File: config.mk
export PLATFORM = ihp-sg13g2
export DESIGN_NAME = fetch_unit
export DESIGN_NICKNAME = d
export VERILOG_FILES = /design/src/rtl/cpu_pkg.sv /design/src/rtl/fetch_reg.sv /design/src/rtl/fetch_unit.sv
export SDC_FILE = /design/constraint.sdc
export NUM_CORES = 1
export LEC_CHECK = 0
export ABC_AREA = 1
export BUFFER_PORTS_ARGS = -buffer_cell sg13g2_buf_2
export CAP_MARGIN = 20
export CELL_PAD_IN_SITES_DETAIL_PLACEMENT = 2
export CELL_PAD_IN_SITES_GLOBAL_PLACEMENT = 2
export CORE_UTILIZATION = 34
export CTS_CLUSTER_DIAMETER = 40
export DETAILED_ROUTE_END_ITERATION = 10
export GPL_TIMING_DRIVEN = 0
export PLACE_DENSITY_LB_ADDON = 0.25
export SYNTH_ARGS = -nofsm -noshare
export SYNTH_HDL_FRONTEND = slang
export SYNTH_SLANG_ARGS = --single-unit
export TNS_END_PERCENT = 100
File: constraint.sdc
create_clock -name clk -period 2.6 [get_ports clk]
set_input_delay 0.13 -clock clk [delete_from_list [all_inputs] [get_ports clk]]
set_output_delay 0.13 -clock clk [all_outputs]
set_load 0.05 [all_outputs]
File: src/rtl/cpu_pkg.sv
// Shared fetch-stage types and constants.
//   fetch_state_t : fetch sequencer states
//   fault_t       : halt cause reported on fetch_unit.fault
//   INSTR_BYTES   : PC increment per sequential fetch
package cpu_pkg;

    typedef enum logic [1:0] {
        RUN    = 2'd0,
        DRAIN  = 2'd1,
        HALTED = 2'd2
    } fetch_state_t;

    typedef enum logic [1:0] {
        FAULT_NONE     = 2'd0,
        FAULT_RANGE    = 2'd1,
        FAULT_MISALIGN = 2'd2
    } fault_t;

    localparam logic [31:0] INSTR_BYTES = 32'd4;

endpackage

File: src/rtl/fetch_reg.sv
// IF output register: holds one fetched instruction and its addresses
// toward the decoder.
// Ports:
//   clk, rst      : clock, synchronous active-high reset
//   load          : capture instr_in/pc_in/pc_plus4_in and mark valid
//   flush         : drop the held instruction (wins over load)
//   consume       : consumer took the held instruction this cycle
//   instr_in, pc_in, pc_plus4_in : values to capture on load
//   valid, instr, pc, pc_plus4   : held contents
module fetch_reg (
    input  logic        clk,
    input  logic        rst,
    input  logic        load,
    input  logic        flush,
    input  logic        consume,
    input  logic [31:0] instr_in,
    input  logic [31:0] pc_in,
    input  logic [31:0] pc_plus4_in,
    output logic        valid,
    output logic [31:0] instr,
    output logic [31:0] pc,
    output logic [31:0] pc_plus4
);

    always_ff @(posedge clk) begin
        if (rst) begin
            valid    <= 1'b0;
            instr    <= 32'd0;
            pc       <= 32'd0;
            pc_plus4 <= 32'd0;
        end else if (flush) begin
            // Only the valid bit is cleared; stale data is harmless.
            valid <= 1'b0;
        end else if (load) begin
            valid    <= 1'b1;
            instr    <= instr_in;
            pc       <= pc_in;
            pc_plus4 <= pc_plus4_in;
        end else if (consume) begin
            valid <= 1'b0;
        end
    end

endmodule

File: src/rtl/fetch_unit.sv
// Instruction fetch stage: owns the PC, addresses a zero-wait instruction
// memory, and hands words to the decoder over a valid/ready handshake.
// Stops permanently (until reset) on an out-of-range PC or misaligned
// redirect target.
//
//   state  | meaning
//   -------+--------------------------------------------------------------
//   RUN    | normal sequential fetch, redirects honoured
//   DRAIN  | fault seen; no new loads, deliver the held word if any
//   HALTED | stopped; redirect and fetch_ready ignored until rst
//
// Ports:
//   clk, rst                          : clock, synchronous active-high reset
//   instr_address / instruction_in    : instruction memory read port
//   redirect_valid / redirect_target  : branch/jump redirect
//   fetch_valid / fetch_ready         : handshake toward decoder
//   fetch_instr, fetch_pc, fetch_pc_plus4 : held instruction and addresses
//   halted, fault                     : stop status and cause
//   fetch_count                       : accepted instruction count (wraps)
module fetch_unit
    import cpu_pkg::*;
#(
    parameter logic [31:0] reset_vector = 32'h0000_0000,
    parameter int unsigned mem_size     = 256
) (
    input  logic        clk,
    input  logic        rst,
    output logic [31:0] instr_address,
    input  logic [31:0] instruction_in,
    input  logic        redirect_valid,
    input  logic [31:0] redirect_target,
    output logic        fetch_valid,
    input  logic        fetch_ready,
    output logic [31:0] fetch_instr,
    output logic [31:0] fetch_pc,
    output logic [31:0] fetch_pc_plus4,
    output logic        halted,
    output logic [1:0]  fault,
    output logic [31:0] fetch_count
);

    fetch_state_t state, state_d;
    fault_t       fault_q, fault_d;
    logic [31:0]  pc, pc_d;
    logic [31:0]  pc_next_seq;
    logic         pc_in_range;
    logic         misaligned;
    logic         load, flush, consume;

    assign pc_next_seq = pc + INSTR_BYTES;
    assign pc_in_range = ({2'b00, pc[31:2]} < mem_size);
    assign misaligned  = (redirect_target[1:0] != 2'b00);

    always_ff @(posedge clk) begin
        if (rst) begin
            state       <= RUN;
            pc          <= reset_vector;
            fault_q     <= FAULT_NONE;
            fetch_count <= 32'd0;
        end else begin
            state   <= state_d;
            pc      <= pc_d;
            fault_q <= fault_d;
            if (consume) begin
                fetch_count <= fetch_count + 32'd1;
            end
        end
    end

    always_comb begin
        state_d = state;
        pc_d    = pc;
        fault_d = fault_q;
        flush   = 1'b0;
        load    = 1'b0;
        consume = fetch_valid & fetch_ready;
        case (state)
            RUN: begin
                if (redirect_valid) begin
                    flush = 1'b1;
                    if (misaligned) begin
                        state_d = DRAIN;
                        fault_d = FAULT_MISALIGN;
                    end else begin
                        pc_d = redirect_target;
                    end
                end else if (!pc_in_range) begin
                    state_d = DRAIN;
                    fault_d = FAULT_RANGE;
                end else if (!fetch_valid || fetch_ready) begin
                    load = 1'b1;
                    pc_d = pc_next_seq;
                end
            end
            DRAIN: begin
                if (redirect_valid) begin
                    flush = 1'b1;
                    if (!misaligned) begin
                        pc_d = redirect_target;
                    end
                end
                // Halt once the output register is (or is about to be) empty.
                if (flush || consume || !fetch_valid) begin
                    state_d = HALTED;
                end
            end
            HALTED: begin
                consume = 1'b0;
            end
            default: begin
                state_d = HALTED;
            end
        endcase
    end

    fetch_reg u_fetch_reg (
        .clk         (clk),
        .rst         (rst),
        .load        (load),
        .flush       (flush),
        .consume     (consume),
        .instr_in    (instruction_in),
        .pc_in       (pc),
        .pc_plus4_in (pc_next_seq),
        .valid       (fetch_valid),
        .instr       (fetch_instr),
        .pc          (fetch_pc),
        .pc_plus4    (fetch_pc_plus4)
    );

    assign instr_address = pc;
    assign halted        = (state == HALTED);
    assign fault         = fault_q;

endmodule
File: ihp-sg13g2_excerpts/config.mk
# From ihp-sg13g2/config.mk (excerpt)
# A value set with ?= is a default, which the design's own settings replace.
export DONT_USE_CELLS += \
sg13g2_lgcp_1 \
sg13g2_sighold \
sg13g2_slgcp_1 \
sg13g2_dfrbp_2
export IO_PLACER_V ?= Metal2
export IO_PLACER_H ?= Metal3
export CORE_MARGIN ?= 17.5
export PLACE_DENSITY ?= 0.65
export MIN_ROUTING_LAYER    ?= Metal2
export MAX_ROUTING_LAYER    ?= Metal5
File: ihp-sg13g2_excerpts/tech.lef
# From ihp-sg13g2/lef/sg13g2_tech.lef (excerpt)
LAYER Metal1
  TYPE ROUTING ;
  DIRECTION HORIZONTAL ;
  PITCH 0.42 ;
  WIDTH 0.16 ;
END Metal1
LAYER Metal2
  TYPE ROUTING ;
  DIRECTION VERTICAL ;
  PITCH 0.48 ;
  WIDTH 0.20 ;
END Metal2
LAYER Metal3
  TYPE ROUTING ;
  DIRECTION HORIZONTAL ;
  PITCH 0.42 ;
  WIDTH 0.20 ;
END Metal3
LAYER Metal4
  TYPE ROUTING ;
  DIRECTION VERTICAL ;
  PITCH 0.48 ;
  WIDTH 0.20 ;
END Metal4
LAYER Metal5
  TYPE ROUTING ;
  DIRECTION HORIZONTAL ;
  PITCH 0.42 ;
  WIDTH 0.20 ;
END Metal5
# From ihp-sg13g2/lef/sg13g2_stdcell.lef (excerpt)
SITE CoreSite
  CLASS CORE ;
  SIZE 0.48 BY 3.78 ;
END CoreSite
File: ihp-sg13g2_excerpts/setRC.tcl
# From ihp-sg13g2/setRC.tcl (excerpt)
# kohm/um and pF/um, for estimates until the routed wires are extracted.
set_layer_rc -layer Metal2 -resistance 2.53519E-03 -capacitance 1.69121E-04
set_layer_rc -layer Metal3 -resistance 1.54329E-03 -capacitance 1.82832E-04
set_layer_rc -layer Metal4 -resistance 6.31424E-04 -capacitance 1.66454E-04
set_layer_rc -layer Metal5 -resistance 6.84051E-04 -capacitance 8.57431E-05
set_wire_rc -signal -resistance 2.07259E-03 -capacitance 1.73072E-04
set_wire_rc -clock -resistance 2.48603E-03 -capacitance 1.44812E-04
File: ihp-sg13g2_excerpts/cells.lib
/* Parts of the Liberty data used for synthesis and timing (excerpt, values as in the source). It
   holds, for a selection of cell families, the type with the most total area after synthesis of the
   first run. It also covers part of the worst setup path after layout of the first run. Delay
   tables are given for some arcs of that path. The other tables are samples, cut to their first
   index points. Other cells, attributes and tables are omitted. */
/* ihp-sg13g2/lib/sg13g2_stdcell_typ_1p20V_25C.lib */
library (sg13g2_stdcell_typ_1p20V_25C) {
  delay_model : table_lookup;
  capacitive_load_unit (1,pf);
  leakage_power_unit : "1pW";
  time_unit : "1ns";
  voltage_unit : "1V";
  nom_temperature : 25;
  nom_voltage : 1.2;
  operating_conditions (sg13g2_stdcell_typ_1p20V_25C) {
    process : 1;
    temperature : 25;
    voltage : 1.2;
  }
  power_lut_template (POWER_7x7ds1) {
    variable_1 : input_transition_time;
    variable_2 : total_output_net_capacitance;
  }
  lu_table_template (TIMING_DELAY_7x7ds1) {
    variable_1 : input_net_transition;
    variable_2 : total_output_net_capacitance;
  }
  power_lut_template (passive_POWER_7x1ds1) {
    variable_1 : input_transition_time;
  }
  cell (sg13g2_a21oi_1) {
    area : 9.072;
    cell_leakage_power : 114.477;
    pin (Y) {
      direction : "output";
      function : "!((A1*A2)+B1)";
      timing () {
        related_pin : "A1";
        timing_sense : negative_unate;
        timing_type : combinational;
        cell_fall (TIMING_DELAY_7x7ds1) {
          index_1 ("0.0186, 0.0966, 0.174, 0.3294, 0.6408, 1.263, 2.5074");
          index_2 ("0.001, 0.0234, 0.039, 0.0648, 0.108, 0.18, 0.3");
          values ( \
            "0.0394872, 0.134277, 0.198303, 0.303911, 0.480465, 0.77393, 1.26324", \
            "0.0686326, 0.176287, 0.240891, 0.346468, 0.522885, 0.816986, 1.30587", \
            "0.0868663, 0.213236, 0.281434, 0.38842, 0.564757, 0.85844, 1.34795", \
            "0.112125, 0.271752, 0.351187, 0.467424, 0.647851, 0.941855, 1.43065", \
            "0.147382, 0.359059, 0.459309, 0.598676, 0.801644, 1.10879, 1.59943", \
            "0.194549, 0.483526, 0.615471, 0.796653, 1.04631, 1.40214, 1.92879", \
            "0.256659, 0.649864, 0.832757, 1.07519, 1.40579, 1.85542, 2.48437" \
          );
        }
      }
      internal_power () {
        related_pin : "B1";
        rise_power (POWER_7x7ds1) {
          index_1 ("0.0186, 0.0966");
          index_2 ("0.001, 0.0234");
          values ( \
            "0.00220478, 0.00264468", \
            "0.00214634, 0.00240001" \
          );
        }
      }
    }
    pin (A1) {
      direction : "input";
      capacitance : 0.00301392;
    }
    pin (A2) {
      direction : "input";
      capacitance : 0.00304949;
    }
    pin (B1) {
      direction : "input";
      capacitance : 0.00287829;
    }
  }
  cell (sg13g2_dfrbpq_1) {
    area : 48.9888;
    cell_leakage_power : 510.516;
    pin (Q) {
      direction : "output";
      function : "IQ";
    }
    pin (CLK) {
      direction : "input";
      capacitance : 0.00276968;
      internal_power () {
        rise_power (passive_POWER_7x1ds1) {
          index_1 ("0.0186, 0.0966, 0.174");
          values ( \
            "0.0110468, 0.0106605, 0.0106869" \
          );
        }
      }
    }
    pin (D) {
      direction : "input";
      capacitance : 0.00141962;
    }
    pin (RESET_B) {
      direction : "input";
      capacitance : 0.00508666;
    }
    ff (IQ,IQN) {
      clear : "RESET_B'";
      clocked_on : "CLK";
      next_state : "D";
    }
  }
  cell (sg13g2_nand2_1) {
    area : 7.2576;
    pin (Y) {
      direction : "output";
      function : "!(A*B)";
      timing () {
        related_pin : "A";
        timing_sense : negative_unate;
        timing_type : combinational;
        cell_rise (TIMING_DELAY_7x7ds1) {
          index_1 ("0.0186, 0.0966, 0.174, 0.3294, 0.6408, 1.263, 2.5074");
          index_2 ("0.001, 0.0234, 0.039, 0.0648, 0.108, 0.18, 0.3");
          values ( \
            "0.022718, 0.0868603, 0.130096, 0.20142, 0.320847, 0.520133, 0.85146", \
            "0.0437056, 0.129513, 0.174291, 0.246105, 0.365471, 0.565524, 0.89649", \
            "0.0541793, 0.163308, 0.213434, 0.287968, 0.407899, 0.606988, 0.938816", \
            "0.0673349, 0.215685, 0.278617, 0.36541, 0.493274, 0.695091, 1.0268", \
            "0.0822709, 0.29173, 0.37664, 0.49014, 0.644312, 0.865312, 1.20561", \
            "0.0964593, 0.388683, 0.511224, 0.665425, 0.871485, 1.1448, 1.53076", \
            "0.10454, 0.507495, 0.681373, 0.905076, 1.19194, 1.56387, 2.05647" \
          );
        }
      }
    }
    pin (A) {
      direction : "input";
      capacitance : 0.00288593;
    }
    pin (B) {
      direction : "input";
      capacitance : 0.00297812;
    }
  }
  cell (sg13g2_nor2_2) {
    area : 10.8864;
    pin (Y) {
      direction : "output";
      function : "!(A+B)";
      timing () {
        related_pin : "B";
        timing_sense : negative_unate;
        timing_type : combinational;
        cell_rise (TIMING_DELAY_7x7ds1) {
          index_1 ("0.0186, 0.0966, 0.174, 0.3294, 0.6408, 1.263, 2.5074");
          index_2 ("0.001, 0.0234, 0.039, 0.0648, 0.108, 0.18, 0.3");
          values ( \
            "0.0310609, 0.0993172, 0.144975, 0.219761, 0.344584, 0.552478, 0.899323", \
            "0.0515849, 0.133242, 0.179925, 0.255235, 0.380412, 0.588677, 0.935714", \
            "0.062146, 0.161613, 0.212425, 0.289809, 0.415365, 0.623506, 0.970105", \
            "0.0767924, 0.204997, 0.266687, 0.354271, 0.486423, 0.696637, 1.04305", \
            "0.0960221, 0.26652, 0.346924, 0.456857, 0.612191, 0.839146, 1.19266", \
            "0.121341, 0.34647, 0.454533, 0.599503, 0.797765, 1.07213, 1.46405", \
            "0.153764, 0.45101, 0.594452, 0.790402, 1.05603, 1.41106, 1.90204" \
          );
        }
      }
    }
    pin (A) {
      direction : "input";
      capacitance : 0.00580332;
    }
    pin (B) {
      direction : "input";
      capacitance : 0.00560432;
    }
  }
  cell (sg13g2_o21ai_1) {
    area : 9.072;
    cell_leakage_power : 126.64;
    pin (Y) {
      direction : "output";
      function : "!((A1+A2)*B1)";
    }
    pin (A1) {
      direction : "input";
      capacitance : 0.00337155;
    }
    pin (A2) {
      direction : "input";
      capacitance : 0.0033406;
    }
    pin (B1) {
      direction : "input";
      capacitance : 0.00320963;
    }
  }
}
# Yosys cells after proc, flatten, opt, wreduce, memory -nomap -nowiden
# Cells that the tools add are included.
# Widths: inputs -> output; s select.
[classes] addsub=2 multipliers=0 div=0 magnitude_cmp=1 n_eq_ne=10 n_shift=0 n_mux=23 bitwise=3 n_reduce_logical=13
[op_table] operator="$mux 32" count=5
[op_table] operator="$pmux 32 s2" count=1
[op_table] operator="$add 32x1->32 const B" count=1
[op_table] operator="$add 32x3->32 const B" count=1
[op_table] operator="$lt 30x9->1 const B" count=1
[op_table] operator="$mux 2" count=6
[op_table] operator="$ne 3x3->1 const B" count=4
[op_table] operator="$mux 1" count=9
[op_table] operator="$reduce_and 4->1" count=2
[op_table] operator="$ne 2x2->1 const B" count=3
[op_table] operator="$pmux 2 s3" count=1
[op_table] operator="$reduce_bool 2->1" count=3
[op_table] operator="$logic_or 1x1->1" count=3
[op_table] operator="$reduce_and 3->1" count=1
[op_table] operator="$eq 2x1->1 const B" count=1
[op_table] operator="$eq 2x2->1 const B" count=1
[op_table] operator="$logic_not 2->1" count=1
[op_table] operator="$ne 2x1->1 const B" count=1
[op_table] operator="$not 1->1" count=2
[op_table] operator="$pmux 1 s2" count=1
[op_table] operator="$reduce_and 2->1" count=1
[op_table] operator="$reduce_or 2->1" count=1
[op_table] operator="$and 1x1->1" count=1
[op_table] operator="$logic_not 1->1" count=1
[word_totals] reg_bits=165 latchBits=0 ram_bits=0 romBits=0 inputBits=68 out_inout_bits=164 word_cells=60 mem_count=0

# Depth between registers and ports, before layout
# Gate-level depths: netlist of the first run.
[depth] word_depth=7 depth_mapped=24 mapped_depth_nobuf=23

# Hierarchy
# Synthesis of the first run repeated with hierarchy kept, for this count alone.
[hier_totals] cells_unflattened=1066 hier_area_um2=16663.4
[by_module_without_submodules] module="fetch_reg" instances=1 cells_per_inst=618 area_per_inst_um2=9944.7 seq_area_each_um2=4751.9
[by_module_without_submodules] module="fetch_unit" instances=1 cells_per_inst=448 area_per_inst_um2=6718.7 seq_area_each_um2=3331.2

# Worst setup path before layout of the first run
# No wires, ideal clock.
[synth_path] kind="reg-to-reg" start="register u_fetch_reg.valid" end="register fetch_count[26]" setup_ns=0.124 arrival_time_ns=2.005 t_required_ns=2.476 setup_slack_ns=0.471 path_stages_with_launch=23 n_path_buf=1 synth_period_minus_slack_ns=2.129 cell_sequence="dfrbpq_1 > nand3_1 > buf_4 > nor2_2 > nand2_2 > nor2_2 > nand2_2 > nor2_2 > nand2_2 > nor2_2 > nand2_2 > nor2_2 > nand3_1 > inv_2 > nand2_2 > nor2_2 > nand2_2 > nor2_2 > nand2_2 > nor2_2 > nand3_1 > o21ai_1 > a21oi_1"
[synth_lines] item="start, declared" line="fetch_reg.sv:19" text="output logic valid,"
[synth_lines] item="start signal, assigned" line="fetch_reg.sv:27" text="valid <= 1'b0;"
[synth_lines] item="start signal, assigned" line="fetch_reg.sv:33" text="valid <= 1'b0;"
[synth_lines] item="start signal, assigned" line="fetch_reg.sv:35" text="valid <= 1'b1;"
[synth_lines] item="end signal, assigned" line="fetch_unit.sv:65" text="fetch_count <= fetch_count + 32'd1;"
[synth_lines] item="end, declared" line="fetch_unit.sv:39" text="output logic [31:0] fetch_count"

# Worst setup path in the final report of the first run
[layout_path] start="register pc[25] (netlist: instr_address[25])" end="register pc[15] (netlist: instr_address[15])"
[layout_via] elab_chain_cells=3
[layout_rtl] item="start, declared" line="fetch_unit.sv:44" text="logic [31:0] pc, pc_d;"
[layout_rtl] item="start signal, assigned" line="fetch_unit.sv:57" text="pc <= reset_vector;"
[layout_rtl] item="start signal, assigned" line="fetch_unit.sv:62" text="pc <= pc_d;"
[layout_rtl] item="$lt 30x9->1" line="fetch_unit.sv:51" text="assign pc_in_range = ({2'b00, pc[31:2]} < mem_size);"
[layout_rtl] item="$ne 3x3->1 (no line)"
[layout_rtl] item="$reduce_and 4->1 (no line)"
# Every way passes these cells.
# A chain may end at the register's enable or synchronous reset.

# The excerpt's cells in the synthesized netlist of the first run
[synth_cells_by_type] cell_type="dfrbpq_1" count=163 total_area_um2=7985.2
[synth_cells_by_type] cell_type="a21oi_1" count=106 total_area_um2=961.6
[synth_cells_by_type] cell_type="o21ai_1" count=81 total_area_um2=734.8
[synth_cells_by_type] cell_type="nand2_1" count=77 total_area_um2=558.8
[synth_cells_by_type] cell_type="nor2_2" count=8 total_area_um2=87.1
[synth_cells_by_type] cell_type="types not in the excerpt (23)" count=375 total_area_um2=3153.4
[synth_cells_by_type] cell_type="all cells" count=810 total_area_um2=13480.9

# Slew, load and delay along the final worst setup path of the first run
# Extracted parasitics: loads include the wires, and delays are computed at the effective capacitance, not at the whole load.
[layout_launch] kind="reg-to-reg" launch_clock_arrival_ns=0.3666
[layout_path_arcs] cell_type="dfrbpq_1" pins="CLK to Q" edges="rise to fall" input_wire_delay_ns=0.0000 input_transition_ns=0.0289 output_load_pF=0.0281 arc_delay_ns=0.2244
[layout_path_arcs] cell_type="nor4_1" pins="A to Y" edges="fall to rise" input_wire_delay_ns=0.0002 input_transition_ns=0.0918 output_load_pF=0.0088 arc_delay_ns=0.2332
[layout_path_arcs] cell_type="nand4_1" pins="A to Y" edges="rise to fall" input_wire_delay_ns=0.0001 input_transition_ns=0.2045 output_load_pF=0.0113 arc_delay_ns=0.2023
[layout_path_arcs] cell_type="nor2_2" pins="B to Y" edges="fall to rise" input_wire_delay_ns=0.0002 input_transition_ns=0.1755 output_load_pF=0.0237 arc_delay_ns=0.1629
[layout_path_arcs] cell_type="nand2_1" pins="A to Y" edges="rise to fall" input_wire_delay_ns=0.0007 input_transition_ns=0.1340 output_load_pF=0.0205 arc_delay_ns=0.1666
[layout_path_arcs] cell_type="nand2_1" pins="A to Y" edges="fall to rise" input_wire_delay_ns=0.0005 input_transition_ns=0.1454 output_load_pF=0.0148 arc_delay_ns=0.1122
[layout_path_arcs] cell_type="nand2_1" pins="A to Y" edges="rise to fall" input_wire_delay_ns=0.0002 input_transition_ns=0.0918 output_load_pF=0.0031 arc_delay_ns=0.0620
[layout_path_arcs] cell_type="buf_1" pins="A to X" edges="fall to fall" input_wire_delay_ns=0.0000 input_transition_ns=0.0430 output_load_pF=0.0106 arc_delay_ns=0.0867
[layout_path_arcs] cell_type="buf_1" pins="A to X" edges="fall to fall" input_wire_delay_ns=0.0001 input_transition_ns=0.0419 output_load_pF=0.0406 arc_delay_ns=0.1564
[layout_path_arcs] cell_type="inv_1" pins="A to Y" edges="fall to rise" input_wire_delay_ns=0.0004 input_transition_ns=0.1305 output_load_pF=0.0102 arc_delay_ns=0.0844
[layout_path_arcs] cell_type="buf_1" pins="A to X" edges="rise to rise" input_wire_delay_ns=0.0001 input_transition_ns=0.0677 output_load_pF=0.0238 arc_delay_ns=0.1376
[layout_path_arcs] cell_type="buf_2" pins="A to X" edges="rise to rise" input_wire_delay_ns=0.0002 input_transition_ns=0.1034 output_load_pF=0.0517 arc_delay_ns=0.1734
[layout_path_arcs] cell_type="buf_1" pins="A to X" edges="rise to rise" input_wire_delay_ns=0.0005 input_transition_ns=0.1122 output_load_pF=0.0245 arc_delay_ns=0.1564
[layout_path_arcs] cell_type="buf_2" pins="A to X" edges="rise to rise" input_wire_delay_ns=0.0002 input_transition_ns=0.1062 output_load_pF=0.0490 arc_delay_ns=0.1704
[layout_path_arcs] cell_type="a21oi_1" pins="A1 to Y" edges="rise to fall" input_wire_delay_ns=0.0002 input_transition_ns=0.1068 output_load_pF=0.0040 arc_delay_ns=0.0860
[layout_capture] arrival_time_ns=2.5854 t_required_ns=2.8414 setup_slack_ns=0.2560

==> results of run 1 <==
[critical path, cell delays in order (launching register included)]
cell and delay, ns:
dfrbpq_1 0.22, nor4_1 0.23, nand4_1 0.20, nor2_2 0.16, nand2_1 0.17, nand2_1 0.11, nand2_1 0.06, buf_1 0.09
buf_1 0.16, inv_1 0.08, buf_1 0.14, buf_2 0.17, buf_1 0.16, buf_2 0.17, a21oi_1 0.09
[layout by cell type (no fill, tap or decap), types with 14 or more instances in the layout]
master,instances
inv_1,118
nand3_1,17
dlygate4sd3_1,46
and3_1,47
buf_16,16
tiehi,163
dfrbpq_1,163
nand4_1,14
o21ai_1,81
buf_8,34
a21oi_1,106
nand2_1,77
nor2_1,40
buf_2,232
buf_1,92
nor3_1,40
[power breakdown]
group          total [mW]  internal (mW)  switching (mW)
sequential           3.63           3.56          0.0756
combinational       0.776          0.239           0.537
clock                2.70           1.83           0.868
[cells by family after synthesis]
logic type / after synthesis / share of synthesized area [%]
DFF: 163 / 59.2
and+or+nand+nor: 275 / 18.7
buffers and inverters: 167 / 7.64
xor gates and xnor gates: 9 / 0.969
AOI/OAI and AO/OA: 195 / 13.4
other: 1 / 0.0538
[final cells by class]
class	count	area (sq um)	area share, %
Buffer	50	386	2.00
Timing Repair Buffer	322	3180	16.4
Inverter	117	644	3.33
Tie cell	163	1180	6.11
Multi-Input combinational cell	479	4480	23.1
Clock buffer	49	1500	7.77
Sequential cell	163	7990	41.2
Clock inverter	3	16.3	0.0843
[path summary, 6_finish.rpt]
path,slack [ns],from,endpoint
setup / recovery,0.26,instr_address[25],instr_address[15]
hold / removal,0.03,redirect_target[4],instr_address[4]
setup reg to reg,0.26,instr_address[25],instr_address[15]
hold reg to reg,0.28,u_fetch_reg.pc[16],u_fetch_reg.pc[16]
[repair_timing]
| item | 4_1_cts | 5_1_grt |
|---|---|---|
| hold endpoints to repair | 47 | 0 |
| setup endpoints to repair | 8 | 12 |
| setup buffers | 0 | 1 |
| resized for setup | 1 | 4 |
| hold buffers | 46 | 0 |
| pin swaps | 0 | 2 |
[through the flow]
stage | setup WS (ns) | hold WS, ns | power, mW | setup TNS (ns)
after global placement | 0.231 | 0.273 | 4.33 | 0
after floorplan | 0.471 | 0.230 | 4.08 | 0
after CTS | 0.0335 | 0.00346 | 7.14 | 0
after global routing | -0.00304 | 0.00481 | 7.34 | -0.00304
after detailed placement | -0.00984 | 0.275 | 4.38 | -0.0171
final | 0.256 | 0.0310 | 7.11 | 0
[layer usage]
metal / wire [microns] / track usage [%] / share of wire, % / up-vias
Metal5: 0 / 0 / 0 / -
Metal4: 385 / 0.111 / 0.93 / 0
Metal3: 17600 / 15.3 / 42 / 49
Metal2: 23500 / 25.7 / 57 / 3325
Metal1: - / - / - / 3725
[flip-flops by register name, indices dropped and copies added, names as in the netlist]
register	count
u_fetch_reg.instr	32
fetch_count	32
fault	2
instr_address	32
u_fetch_reg.pc_plus4	32
u_fetch_reg.valid	1
u_fetch_reg.pc	30
state	2
==> metrics, run 1 <==
pwr dens=367 mW/mm^2; Finished Cell Area=0.0194 sq mm; post-synth top area share=59.2%; CP Launch Type=register; first-pass GRT wire length=62100 microns; endpoints failing setup=0; RSZ-0062 raised after global routing=true; commonest cells in the synthesized netlist=dfrbpq_1 (163), inv_1 (115), a21oi_1 (106); Slew HR=89.0%; worst vdd ir=0.00605 V; pin count of the biggest net entering global routing=17; Final ANT Viol Nets=0; Worst Hold Depth=4; status=finished, violations left; synthesis-to-finish area growth=43.7%; diodes inserted=0; most frequent cell after synthesis=dfrbpq_1; # IOs=232; CTS tree=done; non-filler cells, final=1346; Vias/cell=5.27; worst path required time=2.84 ns; post-synth cell types=28; Fin Clk Skew=0.00697 ns; cell taking the most area after synthesis=dfrbpq_1; clk sink count=163; Tap Cells=0; share of cells above drive strength 1=22.6%; H-tree Lvls=5; max-fanout violation count=1; Synth Flop Type=dfrbpq_1; nets@finish=1413; synthesized instance count=810; GPL Wtd Cong=0.552; WS Path Type=reg -> reg; placed insts=1247; worst-margin pin slew=0.275 ns; Port Buffers=230; Core Util, Final=49.6%; clock insertion delay at the later pin of the skew report=0.37 ns; via count=7099; Hold Path Class=in -> reg; vias in the first global route=7981; Pre-Repair DR Iteration Count=6; Die X=234 microns; DRT iter0 DRCs=268; final WL=41500 microns; pins over their slew limit=0; largest cells by area after synthesis=dfrbpq_1 (59%), a21oi_1 (7.1%), o21ai_1 (5.5%); Worst-path clk slew=0.03 ns; Avg Inst Size Synth=16.6 sq um; clock buffer depth=3; DPL Wire Length=31200 microns; fin crit share=90.2%; total track usage=9.99%; Die Y=234 microns; reg2reg path depth=14; final hold vios=0; grt ovf=0; Final Critical Period=2.34 ns; Synthesis Warnings=1; Peak Freq=0.427 GHz; Leak Pwr=1320 nW; Yosys reg bits=163; Worst Path Arrival=2.59 ns; failing checks=fanout limit; Fillers=2523; drc violations=0; antenna violations before repair=0; CTS Buf Count=49; num rows=52; area post-placement=0.0171 sq mm; Seq/Total Area, Yosys=59.2%; CP endpoint kind=register; Core Region=0.0391 sq mm; Starting Density=34.5%; crit path max fanout=8; max cap viols=0; clk root buf=buf_8; drt wl/cell=30.8 microns; Die ar.=0.0548 sq mm; post-synthesis cell area=0.0135 sq mm
Note: power is estimated with default switching activity, not from simulation.
==> run 2, diff against run 1 <==
--- a/config.mk
+++ b/config.mk
@@ -6,15 +6,17 @@
 export NUM_CORES = 1
 export LEC_CHECK = 0
 export ABC_AREA = 1
+export ABC_CLOCK_PERIOD_IN_PS = 2600
 export BUFFER_PORTS_ARGS = -buffer_cell sg13g2_buf_2
 export CAP_MARGIN = 20
 export CELL_PAD_IN_SITES_DETAIL_PLACEMENT = 2
 export CELL_PAD_IN_SITES_GLOBAL_PLACEMENT = 2
 export CORE_UTILIZATION = 34
+export CTS_BUF_LIST = sg13g2_buf_2
 export CTS_CLUSTER_DIAMETER = 40
 export DETAILED_ROUTE_END_ITERATION = 10
 export GPL_TIMING_DRIVEN = 0
-export PLACE_DENSITY_LB_ADDON = 0.25
+export PLACE_DENSITY = 0.89
 export SYNTH_ARGS = -nofsm -noshare
 export SYNTH_HDL_FRONTEND = slang
 export SYNTH_SLANG_ARGS = --single-unit
==> metrics, run 2 (synthesized netlist as in run 1, its figures left out) <==
Fin Clk Skew=0.0299 ns; # IOs=232; clk root buf=buf_2; Core Region=0.0391 sq mm; CTS tree=done; Leak Pwr=1330 nW; CTS Buf Count=49; DPL Wire Length=32100 microns; total track usage=10.1%; via count=7239; DRT iter0 DRCs=345; placed insts=1247; Final ANT Viol Nets=0; first-pass GRT wire length=62900 microns; endpoints failing setup=0; synthesis-to-finish area growth=38.1%; failing checks=fanout limit; vias in the first global route=8070; max-fanout violation count=1; H-tree Lvls=5; Die Y=234 microns; CP Launch Type=register; clock buffer depth=3; antenna violations before repair=1; register area=0.00799 sq mm; clk sink count=163; WS Path Type=reg -> reg; non-filler cells, final=1364; commonest non-fill, non-tap cells in the layout=buf_2 (281), tiehi (163), dfrbpq_1 (162), inv_1 (118), a21oi_1 (106); CP endpoint kind=register; Vias/cell=5.31; drt wl/cell=31.3 microns; Pre-Repair DR Iteration Count=4; total power draw=5.42 mW; GPL Wtd Cong=0.563; num rows=52; worst vdd ir=0.00441 V; worst path required time=2.92 ns; pin count of the biggest net entering global routing=17; max cap viols=0; Hold Path Class=in -> reg; share of cells above drive strength 1=22.5%; pins over their slew limit=0; Tap Cells=0; worst-margin pin slew=0.280 ns; nets@finish=1431; final WL=42700 microns; drc violations=0; area of the multi-input gates=0.00449 sq mm; Die X=234 microns; fin crit share=89.7%; Final Critical Period=2.33 ns; final hold vios=0; Die ar.=0.0548 sq mm; crit path max fanout=8; Worst Path Arrival=2.66 ns; clock insertion delay at the later pin of the skew report=0.45 ns; grt ovf=0; status=finished, violations left; Fillers=2596; commonest non-fill, non-tap cell in the layout=buf_2; Port Buffers=230; Slew HR=88.8%; Worst-path clk slew=0.07 ns; pwr dens=291 mW/mm^2; diodes inserted=0; Peak Freq=0.429 GHz; Starting Density=34.5%
[run 2: report_power, final]
group | total, mW | internal (mW) | switching, mW
sequential | 3.60 | 3.52 | 0.0780
combinational | 0.802 | 0.254 | 0.547
clock | 1.02 | 0.377 | 0.638
total | 5.42 | 4.15 | 1.26
[run 2: final timing paths]
check                           slack, ns                from  cells past startpoint                 end
worst min register to register       0.29  u_fetch_reg.pc[14]                      1  u_fetch_reg.pc[14]
worst min-delay path                 0.07  redirect_target[8]                      4    instr_address[8]
worst max-delay path                 0.27   instr_address[25]                     14   instr_address[21]
worst max register to register       0.27   instr_address[25]                     14   instr_address[21]
[run 2: cell type report]
cell class              instances  area share, %
clock inverters                 3         0.0877
clock buffers                  49           2.39
tie cells                     163           6.36
inverters                     117           3.46
repair buffers                340           18.6
multi-input cells             479           24.1
plain buffers                  50           2.08
flip-flops and latches        163           42.9
[run 2: timing repair]
action / in CTS / in global routing
cloned: 0 / 0
hold endpoints to repair: 63 / 1
hold buffers: 62 / 1
gates resized for setup: 1 / 7
pin swaps: 0 / 3
endpoints found under the setup margin: 8 / 27
setup buffers: 0 / 2
[run 2: critical path: stages, from the launching register on]
cell and delay (ns):
dfrbpq_1 0.23, nor4_1 0.24, nand4_1 0.26, nor2_2 0.17, nand2_2 0.12, nand2_1 0.11, nand2_1 0.06, buf_1 0.08
buf_1 0.15, inv_1 0.11, buf_1 0.16, buf_2 0.17, buf_1 0.13, buf_2 0.15, a21oi_1 0.08
[run 2: metrics by stage]
step	setup WS (ns)	cell area [sq um]	utilization [%]	setup TNS, ns	hold slack, ns
3_5_place_dp	-0.0505	17100	43.7	-0.371	0.274
6_report	0.268	18600	47.6	0	0.0685
2_1_floorplan	0.471	14700	-	0	0.230
4_1_cts	0.0164	18500	47.5	0	0.0118
3_3_place_gp	0.240	16700	42.9	0	0.273
5_1_grt	-0.000838	18600	47.6	-0.000838	0.0176
[run 2: layer usage]
| metal | share of wire [%] | wire length, microns | vias to the layer above | global-route usage, % |
|---|---|---|---|---|
| Metal4 | 1.8 | 756 | 2 | 0.389 |
| Metal1 | - | - | 3750 | - |
| Metal5 | 0.033 | 14 | - | 0 |
| Metal3 | 42 | 18100 | 96 | 15.4 |
| Metal2 | 56 | 23900 | 3391 | 25.9 |
==> run 3, diff against run 2 <==
--- a/config.mk
+++ b/config.mk
@@ -16,7 +16,7 @@
 export CTS_CLUSTER_DIAMETER = 40
 export DETAILED_ROUTE_END_ITERATION = 10
 export GPL_TIMING_DRIVEN = 0
-export PLACE_DENSITY = 0.89
+export PLACE_DENSITY = 0.88
 export SYNTH_ARGS = -nofsm -noshare
 export SYNTH_HDL_FRONTEND = slang
 export SYNTH_SLANG_ARGS = --single-unit
==> metrics, run 3 (synthesized netlist as in run 1, its figures left out) <==
status=finished, violations left; failing checks=fanout limit; Starting Density=34.5%; commonest non-fill, non-tap cell in the layout=buf_2; Core Region=0.0391 sq mm; worst-margin pin slew=0.291 ns; CTS Buf Count=49; Tap Cells=0; fin crit share=91.7%; drc violations=0; diodes inserted=0; Core Util, Final=47.6%; Fin Clk Skew=0.0289 ns; total power draw=5.42 mW; DRT iter0 DRCs=348; clk sink count=163; endpoints failing setup=0; slowest CP cell=dfrbpq_1; num rows=52; Die X=234 microns; WS Path Type=reg -> reg; final WL=43100 microns; crit path max fanout=6; CTS tree=done; Slew HR=88.4%; Worst Hold Margin=0.0410 ns; DPL Wire Length=32000 microns; vias in the first global route=8045; antenna violations before repair=0; CP endpoint kind=register; share of cells above drive strength 1=22.4%; clock insertion delay at the later pin of the skew report=0.45 ns; via count=7233; pwr dens=292 mW/mm^2; commonest non-fill, non-tap cells in the layout=buf_2 (282), tiehi (163), dfrbpq_1 (162), inv_1 (118), a21oi_1 (106); CP Launch Type=register; clock buffer depth=3; synthesis-to-finish area growth=38.0%; worst path required time=2.93 ns; Worst Path Arrival=2.72 ns; Port Buffers=230; slowest stage delay, CP=0.29 ns; Finished Cell Area=0.0186 sq mm; clk root buf=buf_2; Hold Path Class=in -> reg; Crit Reg-Reg Startpoint=instr_address[3]; Final ANT Viol Nets=0; setup_tns=0 ns; Die Y=234 microns; # IOs=232; worst vdd ir=0.0101 V; total track usage=10.3%; Leak Pwr=1340 nW; max-fanout violation count=1; Die ar.=0.0548 sq mm; first-pass GRT wire length=64000 microns; nets@finish=1434; Hold Path Origin=redirect_valid; H-tree Lvls=5; GPL Wtd Cong=0.562; Vias/cell=5.29; pins over their slew limit=0; Peak Freq=0.419 GHz; critical path, cell by cell=nand2_1, nor3_1, nand4_1, nor3_1, nand4_1, nor3_1, nand3_1, nor3_2, nand3_1, nor3_1, nand2_1, nand2_1, nand3_1, nand2_1, a21oi_1; Worst-path clk slew=0.08 ns; max cap viols=0; Final Critical Period=2.38 ns; Worst Setup SP=instr_address[3]; drt wl/cell=31.5 microns; grt ovf=0; pin count of the biggest net entering global routing=17; Pre-Repair DR Iteration Count=4; final hold vios=0; area post-placement=0.0171 sq mm
==> run 3: final cells by class <==
class                   count  area [sq um]
plain buffers              50           386
clock buffers              49           445
clock inverters             3          16.3
fillers                  2587         20500
inverters                 117           644
multi-input cells         479          4470
flip-flops and latches    163          7990
tie cells                 163          1180
repair buffers            343          3470
==> run 3: stage by stage <==
step | setup slack, ns | cells
after detailed placement | -0.0355 | 1247
after global routing | -0.00117 | 1367
final | 0.215 | 1367
after floorplan | 0.471 | 972
after CTS | 0.0184 | 1360
after global placement | 0.238 | 1202
==> run 3: critical path: cells and delay by family (launching register included) <==
family | cells | cell delay, ns
flops | 1 | 0.29
compound gates | 1 | 0.06
simple gates | 14 | 1.93
==> run 3: worst paths after layout <==
path                             end  slack [ns]  cells after the start
hold / removal              fault[0]        0.04                      4
hold reg to reg   u_fetch_reg.pc[17]        0.29                      1
setup / recovery   instr_address[31]        0.22                     15
setup reg to reg   instr_address[31]        0.22                     15
==> run 3: repair_timing <==
item | in CTS | in global routing
setup endpoints to repair | 8 | 20
hold buffers | 61 | 0
endpoints found under the hold margin | 61 | 0
gates resized for setup | 1 | 4
pin swaps | 0 | 5
setup buffers | 0 | 7
==> run 3: report_power, final <==
group	internal [mW]	switching, mW
Clock	0.377	0.657
Combinational	0.251	0.544
Sequential	3.52	0.0759
==> run 3: metal layers <==
layer   up-vias  GRT usage, %  wire (microns)
Metal1     3754             -               -
Metal2     3390          26.3           24100
Metal5        -             0               7
Metal4        2         0.326             746
Metal3       87          15.8           18200
